<file path="src/rtl/uart_reg_bank.sv">
// Register-side responder for the UART command path: decodes read/write
// commands, executes them against a local 32-bit register bank and returns a one-cycle response.
module uart_reg_bank #(
    parameter int          NUM_REGS  = 8,
    parameter logic [31:0] ID_VALUE  = 32'h5647_4131,
    parameter logic [31:0] RST_VALUE = 32'h0000_0000
) (
    input  logic                     CLK_100M,
    input  logic                     SYS_RST_N,
    input  logic [1:0]               UART_STATE,
    input  logic [31:0]              UART_DATA,
    input  logic [7:0]               UART_ADDR,
    output logic [1:0]               REG_STATE,
    output logic [31:0]              REG_DATA,
    output logic [NUM_REGS*32-1:0]   REG_Q,
    output logic                     REG_WR_STB,
    output logic [7:0]               REG_WR_ADDR
);

    localparam int         AW         = $clog2(NUM_REGS);
    localparam logic [8:0] NUM_REGS_W = 9'(NUM_REGS);

    localparam logic [1:0] CMD_WRITE = 2'b01;
    localparam logic [1:0] CMD_READ  = 2'b10;

    localparam logic [1:0] RSP_NONE  = 2'b00;
    localparam logic [1:0] RSP_WR_OK = 2'b01;
    localparam logic [1:0] RSP_RD_OK = 2'b10;
    localparam logic [1:0] RSP_ERR   = 2'b11;

    typedef enum logic [1:0] {S_IDLE, S_CAPTURE, S_EXEC} state_e;
    typedef enum logic [1:0] {CL_ERR, CL_WRITE, CL_READ} class_e;

    state_e        state_q, state_d;
    class_e        class_q, class_d;
    logic [1:0]    prev_q;
    logic [1:0]    cmd_q;
    logic [7:0]    addr_q;
    logic [31:0]   data_q;
    logic          req;
    logic          addr_ok;
    logic [AW-1:0] addr_idx;

    logic [31:0]   regs_q [NUM_REGS-1:1];
    logic [31:0]   bank   [NUM_REGS];

    logic [1:0]    rsp_state_q, rsp_state_d;
    logic [31:0]   rsp_data_q,  rsp_data_d;
    logic          wr_stb_q,    wr_stb_d;
    logic [7:0]    wr_addr_q,   wr_addr_d;
    logic          wr_en;

    // Only a 00 -> non-00 transition seen while idle starts a command.
    assign req      = (state_q == S_IDLE) && (prev_q == 2'b00) && (UART_STATE != 2'b00);
    assign addr_ok  = {1'b0, addr_q} < NUM_REGS_W;
    assign addr_idx = addr_q[AW-1:0];

    // ---------------- FSM: state register ----------------
    always_ff @(posedge CLK_100M or negedge SYS_RST_N) begin
        if (!SYS_RST_N) begin
            state_q <= S_IDLE;
        end else begin
            // NOTE: sequential state uses <= so every flop samples pre-edge values.
            state_q <= state_d;
        end
    end

    // ---------------- FSM: next state ----------------
    always_comb begin
        // NOTE: default first so no path through the case leaves state_d unassigned (no latch).
        state_d = state_q;
        case (state_q)
            S_IDLE:    if (req) state_d = S_CAPTURE;
            S_CAPTURE: state_d = S_EXEC;
            S_EXEC:    state_d = S_IDLE;
            default:   state_d = S_IDLE;
        endcase
    end

    // ---------------- FSM: outputs (registered one stage later) ----------------
    always_comb begin
        rsp_state_d = RSP_NONE;
        rsp_data_d  = rsp_data_q;
        wr_stb_d    = 1'b0;
        wr_addr_d   = wr_addr_q;
        wr_en       = 1'b0;
        if (state_q == S_EXEC) begin
            case (class_q)
                CL_WRITE: begin
                    wr_en       = 1'b1;
                    wr_stb_d    = 1'b1;
                    wr_addr_d   = addr_q;
                    rsp_state_d = RSP_WR_OK;
                end
                CL_READ: begin
                    rsp_data_d  = bank[addr_idx];
                    rsp_state_d = RSP_RD_OK;
                end
                default: rsp_state_d = RSP_ERR;
            endcase
        end
    end

    always_comb begin
        class_d = CL_ERR;
        if (cmd_q == CMD_WRITE && addr_ok && addr_q != 8'h00) begin
            class_d = CL_WRITE;
        end else if (cmd_q == CMD_READ && addr_ok) begin
            class_d = CL_READ;
        end
    end

    always_ff @(posedge CLK_100M or negedge SYS_RST_N) begin
        if (!SYS_RST_N) begin
            prev_q      <= 2'b00;
            cmd_q       <= 2'b00;
            addr_q      <= 8'h00;
            data_q      <= 32'h0;
            class_q     <= CL_ERR;
            rsp_state_q <= RSP_NONE;
            rsp_data_q  <= 32'h0;
            wr_stb_q    <= 1'b0;
            wr_addr_q   <= 8'h00;
        end else begin
            prev_q <= UART_STATE;
            if (req) begin
                cmd_q  <= UART_STATE;
                addr_q <= UART_ADDR;
                data_q <= UART_DATA;
            end
            if (state_q == S_CAPTURE) class_q <= class_d;
            rsp_state_q <= rsp_state_d;
            rsp_data_q  <= rsp_data_d;
            wr_stb_q    <= wr_stb_d;
            wr_addr_q   <= wr_addr_d;
        end
    end

    // NOTE: the bank is a handful of flops with a defined reset value, so it is
    // reset explicitly; a RAM-style array would be left unreset instead.
    always_ff @(posedge CLK_100M or negedge SYS_RST_N) begin
        if (!SYS_RST_N) begin
            for (int i = 1; i < NUM_REGS; i++) regs_q[i] <= RST_VALUE;
        end else begin
            for (int i = 1; i < NUM_REGS; i++) begin
                if (wr_en && addr_q == 8'(i)) regs_q[i] <= data_q;
            end
        end
    end

    // Address 0 is the read-only ID word; it also appears on the flat export.
    assign bank[0] = ID_VALUE;
    for (genvar g = 1; g < NUM_REGS; g++) begin : g_bank
        assign bank[g] = regs_q[g];
    end
    for (genvar g = 0; g < NUM_REGS; g++) begin : g_flat
        assign REG_Q[32*g +: 32] = bank[g];
    end

    assign REG_STATE   = rsp_state_q;
    assign REG_DATA    = rsp_data_q;
    assign REG_WR_STB  = wr_stb_q;
    assign REG_WR_ADDR = wr_addr_q;

endmodule

</file>
<file path="config.mk">
export PLATFORM = ihp-sg13g2
export DESIGN_NAME = uart_reg_bank
export DESIGN_NICKNAME = d
export VERILOG_FILES = /design/src/rtl/uart_reg_bank.sv
export SDC_FILE = /design/constraint.sdc
export NUM_CORES = 1
export LEC_CHECK = 0
export BUFFER_PORTS_ARGS = -buffer_cell sg13g2_buf_2
export CAP_MARGIN = 10
export CORE_ASPECT_RATIO = 2
export CORE_MARGIN = 20
export CORE_UTILIZATION = 40
export CTS_CLUSTER_DIAMETER = 60
export CTS_CLUSTER_SIZE = 5
export DETAILED_ROUTE_END_ITERATION = 16
export PLACE_DENSITY_LB_ADDON = 0.12
export REMOVE_ABC_BUFFERS = 1
export SYNTH_ARGS = -nofsm -noshare
export SYNTH_HDL_FRONTEND = slang
export SYNTH_SLANG_ARGS = --single-unit
</file>
<file path="constraint.sdc">
create_clock -name CLK_100M -period 1.6 [get_ports CLK_100M]
set_clock_uncertainty 0.15 [all_clocks]
set_input_delay 0 -clock CLK_100M [delete_from_list [all_inputs] [get_ports CLK_100M]]
set_output_delay 0 -clock CLK_100M [all_outputs]
set_load 0.01 [all_outputs]
</file>
# Word-level counts from Yosys, hierarchy flattened
# Cells that the tools add are included.
# W data, S select, Z words.
[totals]
ff_bits = 315
output_inout_bits = 299
elab_cells = 63
[op_classes]
n_lt_le_gt_ge = 2
eq_ne = 14
mux = 11
bitwise_logic = 1
n_reduce_logical = 18
[op_table]
columns = ["operator", "count"]
rows = [
  ["$bmux W32 S3", 1],
  ["$mux W32", 2],
  ["$eq A8 B3 Y1 const B", 4],
  ["$eq A8 B2 Y1 const B", 2],
  ["$logic_and A1 B1 Y1", 12],
  ["$eq A8 B1 Y1 const B", 1],
  ["$lt A8 B4 Y1 const B", 1],
  ["$mux W2", 4],
  ["$pmux W2 S2", 2],
  ["$reduce_bool A8 Y1", 1],
  ["$eq A2 B1 Y1 const B", 3],
  ["$eq A2 B2 Y1 const B", 3],
  ["$ge A4 B4 Y1 const B", 1],
  ["$logic_not A2 Y1", 2],
  ["$not A3 Y4", 1],
  ["$reduce_and A2 Y1", 2],
  ["$mux W1", 2],
  ["$ne A2 B2 Y1 const B", 1],
  ["$reduce_bool A2 Y1", 1],
]

# Longest topological paths before layout
[depth]
depth_word = 5
depth_mapped = 8
ltp_nobuf = 4

# Worst setup path after synthesis
# Ideal clock, no wire load.
[synth_timing]
path_kind = "reg-to-reg"
start = "register addr_q[6]"
end = "register regs_q (netlist bit REG_Q[129])"
setup_ps = 122
t_arrival_ps = 1140
path_slack_ps = 188
stages_incl_launch_ff = 7
path_buffers = 2
period_less_slack_ps = 1412
cell_sequence = "dfrbpq_1 -> nor4_2 -> nand3b_1 -> buf_4 -> nor4_2 -> buf_8 -> mux2_1"
[synth_between]
elab_chain_cells = 2
[synth_lines]
columns = ["item", "line_no", "source"]
rows = [
  ["from (decl)", "38", "logic [7:0] addr_q;"],
  ["from (signal assigned)", "117", "addr_q <= 8'h00;"],
  ["from (signal assigned)", "128", "addr_q <= UART_ADDR;"],
  ["$eq A8 B3 Y1", "146", "if (wr_en && addr_q == 8'(i)) regs_q[i] <= data_q;"],
  ["$logic_and A1 B1 Y1", "146", ""],
  ["to (signal, indexed assignment)", "146", ""],
  ["to (decl)", "44", "logic [31:0] regs_q [NUM_REGS-1:1];"],
]
# No other way between the ends.
# A chain may end at the register's enable or synchronous reset.

# Worst setup path after layout
[layout_timing]
start = "register addr_q[1]"
end = "register rsp_data_q[23] (netlist: REG_DATA[23])"
[layout_between]
elab_chain_cells = 4
[layout_lines]
columns = ["item", "line_no", "source"]
rows = [
  ["$not A3 Y4 (implied by the code)", "96", "rsp_data_d = bank[addr_idx];"],
  ["$bmux W32 S3", "96", ""],
  ["$mux W32 (implied by the code) (2 in a row)", "96", ""],
  ["to (signal assigned)", "133", "rsp_data_q <= rsp_data_d;"],
  ["to (decl)", "48", "logic [31:0] rsp_data_q, rsp_data_d;"],
]
# No other way between the ends. The select of a mux whose other input is x is not followed.

==> impl_summary.log <==
[metrics] sum of overflow across all layers after global routing: 0
[metrics] leak pwr: around 2.1 µW
[metrics] total CTS buffers: between 80 and 90
[metrics] final standard cell count with taps included and fillers excluded: about 1.6k
[metrics] number of H-tree branching levels: 4
[metrics] Worst Path Class, Setup: reg2reg
[metrics] final RePlAce weighted congestion: between 0.5 and 0.6
[metrics] vertical extent of the die: 398.6 µm
[metrics] maximum number of pins on one net before global-route repair: 17
[metrics] top fanout value on the critical path: 8
[metrics] critical path startpoint category: flip-flop
[metrics] endpoints failing setup: 0
[metrics] die width: ~220 µm
[metrics] number of sinks driven by the clock tree: 315
[metrics] Global Route Usage Sum: between 10% and 20%
[metrics] cell area after technology mapping: 25720 µm²
[metrics] worst-path cell with the longest stage delay: dfrbpq_1
[metrics] number of nets with antenna violations after detailed routing: 0
[metrics] total Metal3 wirelength after detailed routing: 31340 µm
[metrics] number of antenna violations at the first check in global routing: 0
[metrics] max-capacitance violation count: 0
[metrics] number of violations reported at the end of detailed-routing iteration 0: 426
[metrics] maximum buffer depth of the clock tree: 3
[metrics] count of inserted tapcells: 0
[metrics] combinational family with the most area after synthesis: multiplexers
[metrics] number of instances in the synthesized netlist: between 1k and 1.5k
[metrics] Top Ports: between 300 and 400
[metrics] Std-Cell Rows: 94
[metrics] Metal2 routed wirelength after detailed routing: 35580 µm
[metrics] share of synthesized area occupied by flip-flops and latches: 59.99%
[metrics] area overhead of the layout relative to synthesis: 33.19%
[metrics] Arr. time, crit path: between 1.5 and 2 ns
[metrics] share of cell area taken by muxes after synthesis: 24.39%
[metrics] cell-by-cell trace of the critical path: buf_2 -> buf_8 -> buf_1 -> mux2_1 -> a221oi_1 -> a22oi_1
[metrics] run status: finished with violations
[metrics] 1st-pass router iterations: 5
[metrics] XOR/XNOR share of the synthesized area: 0%
[metrics] number of hold violations in the final report: 0
[metrics] achievable frequency: 657.5 MHz
[metrics] per-cell routed wire length: between 40 and 50 µm
[metrics] total via count after detailed routing: around 10k
[metrics] warnings from Yosys: 1
[metrics] clk root buf: buf_16
[metrics] Routed Wire Length: between 60000 and 70000 µm
[metrics] clk slew on worst S/H paths: approximately 0.02 ns
[metrics] actual slew at the worst max-slew pin: between 0.2 and 0.3 ns
[metrics] mean instance size in the synthesized netlist: between 20 and 25 µm²
[metrics] Clk Latency, worst-skew pair: approximately 0.32 ns
[metrics] Die ar.: ~87000 µm²
[metrics] Cell Pwr Density: 699.3 nW/µm²
[metrics] max-fanout violation count: 1
[metrics] via count of the first global-routing pass: between 10k and 15k
[metrics] WP data required: ~1.6 ns
[metrics] total core area: between 60000 and 70000 µm²
[metrics] kind of capture point of the worst setup path: flip-flop
[metrics] largest voltage drop on the vdd net: about 0.0083 V
[metrics] count of placed standard cells including taps: approximately 1.5k
[metrics] number of storage elements in the synthesis netlist: about 320
[metrics] diode insertion count for antenna repair: 0
[metrics] total power after layout: between 20000 and 25000 µW
[metrics] setup repair after global routing missed its margin: true
[metrics] share of the clock period used by the worst path after layout: a little over nine tenths
[metrics] synthesized-area fraction occupied by ao, oa, aoi and oai cells: ~5%
[metrics] time the final worst path needs with I/O delays and setup: about 1.5 ns
[metrics] count of buffers from port buffering: between 300 and 400
[metrics] post-synthesis simple-gate area fraction: around 5.2%
[metrics] violations in the final reports: max-fanout violations
[metrics] final routed DRC violation total: 0
[metrics] max-slew violation total from the final report: 0
[metrics] classification of the worst-slack hold path: in2reg
[metrics] share of layout cells above drive strength 1: a little over 30%
[metrics] Initial Util: slightly above 40%
[metrics] mean number of vias per cell: approximately 6.2
[metrics] Metal4 Routed Length: 608 µm
[metrics] half-perimeter wire length after detailed placement: between 50000 and 60000 µm
[metrics] net count of the finished layout: around 1.7k
[metrics] slew margin rel.: just under 90%
[metrics] largest stage delay on the critical path: about 0.31 ns
[metrics] distinct cell type count of the synthesized netlist: 30
[metrics] TritonCTS clock tree: built
[metrics] final core utilization: a little over half
[metrics] first-pass GRT wire length: 96200 µm
[cell families after synthesis]
logic type / count (synthesis)
mux: 337
flops: 315
buf+inv: 163
simple gates: 151
compound gates: 123
other cells: 2
[synth_stat cells]
| cell | count | area [µm²] |
|---|---|---|
| a21oi_1 | 32 | 290.3 |
| a221oi_1 | 19 | 275.8 |
| a22oi_1 | 19 | 206.1 |
| and2_1 | 10 | 90.72 |
| buf_1 | 107 | 776.6 |
| buf_2 | 10 | 90.72 |
| buf_4 | 8 | 116.1 |
| buf_8 | 12 | 283.0 |
| dfrbpq_1 | 315 | 15430 |
| inv_1 | 26 | 141.5 |
| mux2_1 | 329 | 5969 |
| mux4_1 | 8 | 304.8 |
| nand2_1 | 33 | 239.5 |
| nand2_2 | 1 | 10.89 |
| nand2b_1 | 37 | 335.7 |
| nand3_1 | 21 | 190.5 |
| nand3b_1 | 1 | 12.70 |
| nand4_1 | 1 | 10.89 |
| nor2_1 | 27 | 196.0 |
| nor2_2 | 1 | 10.89 |
| nor2b_1 | 6 | 54.43 |
| nor2b_2 | 2 | 25.40 |
| nor3_1 | 1 | 9.072 |
| nor3_2 | 3 | 48.99 |
| nor4_1 | 3 | 32.66 |
| nor4_2 | 2 | 43.55 |
| o21ai_1 | 53 | 480.8 |
| or4_1 | 2 | 29.03 |
| tiehi | 1 | 7.258 |
| tielo | 1 | 7.258 |
[report_power, final]
| group | switching (µW) | internal [µW] |
|---|---|---|
| sequential | 399 | 11300 |
| clock | 2910 | 7380 |
| combinational | 1050 | 945 |
[through the flow]
stage	setup TNS [ns]	setup WS, ns	hold WS (ns)	instance area, µm²
after floorplan	-459.00	-2.135	-0.1178	24670
after global placement	-0.03644	-0.008492	-0.04385	29570
after detailed placement	-0.001449	-0.001449	-0.04507	29570
after CTS	0	0.003485	0.02872	34060
after global routing	-0.07046	-0.01401	0.02927	34260
final	0	0.07897	0.09322	34260
[final timing paths]
check	start	slack (ns)	depth (start not counted)	end
max	addr_q[1]$_DFFE_PN0P_	0.08	6	REG_DATA[23]$_DFFE_PN0P_
min	UART_DATA[15]	0.09	3	data_q[15]$_DFFE_PN0P_
max reg2reg	addr_q[1]$_DFFE_PN0P_	0.08	6	REG_DATA[23]$_DFFE_PN0P_
min reg2reg	REG_DATA[22]$_DFFE_PN0P_	0.14	2	REG_DATA[22]$_DFFE_PN0P_
max in group asynchronous	SYS_RST_N	0.49	4	REG_Q[183]$_DFFE_PN0P_
min in group asynchronous	SYS_RST_N	0.35	3	REG_Q[130]$_DFFE_PN0P_
[final cells by class]
type / count / area (µm²)
Fill cell: 3334 / 29360
Sequential cell: 315 / 15440
Multi-Input combinational cell: 611 / 8872
Timing Repair Buffer: 571 / 5875
Clock buffer: 82 / 3698
Tie cell: 32 / 232.2
Inverter: 26 / 141.5
Clock inverter: 1 / 7.258
[what timing repair did]
action | in CTS | in global routing
hold buffers | 45 | 0
gates resized for setup | 3 | 16
setup buffers | 2 | 15
endpoints found under the hold margin | 51 | 0
setup endpoints to repair | 14 | 85
pin swaps | 2 | 6
[flip-flops by register name, summed over array words and instances, names as in the netlist]
register	count
addr_q	8
prev_q	2
REG_WR_ADDR	8
cmd_q	2
state_q	2
REG_STATE	2
class_q	2
REG_WR_STB	1
REG_DATA	32
data_q	32
REG_Q	224
[critical path, delay by kind of cell (launching register included)]
family	cells	cell delay, ns
AOI/OAI and AO/OA	2	0.24
buffers and inverters	3	0.49
DFF	1	0.31
muxes	1	0.20
[cells in the final DEF (no fill, tap or decap), types with 2 or more instances in the layout]
cell | synthesis | routed
a21oi_1 | 32 | 32
a221oi_1 | 19 | 19
a22oi_1 | 19 | 19
and2_1 | 10 | 10
buf_1 | 107 | 125
buf_16 | 0 | 82
buf_2 | 10 | 354
buf_4 | 8 | 12
buf_8 | 12 | 35
dfrbpq_1 | 315 | 313
dfrbpq_2 | 0 | 2
dlygate4sd3_1 | 0 | 45
inv_1 | 26 | 26
mux2_1 | 329 | 329
mux4_1 | 8 | 8
nand2_1 | 33 | 32
nand2_2 | 1 | 2
nand2b_1 | 37 | 37
nand3_1 | 21 | 21
nor2_1 | 27 | 27
nor2b_1 | 6 | 6
nor2b_2 | 2 | 2
nor3_2 | 3 | 3
nor4_1 | 3 | 3
nor4_2 | 2 | 2
o21ai_1 | 53 | 53
or4_1 | 2 | 2
tiehi | 1 | 13
tielo | 1 | 19
[metal layers]
metal   global-route usage (%)  share of wire, %
Metal2                   25.05                53
Metal3                   16.37                46
Metal4                       0              0.90
Metal5                       0             0.019
Power figures use the tool's default switching activity.
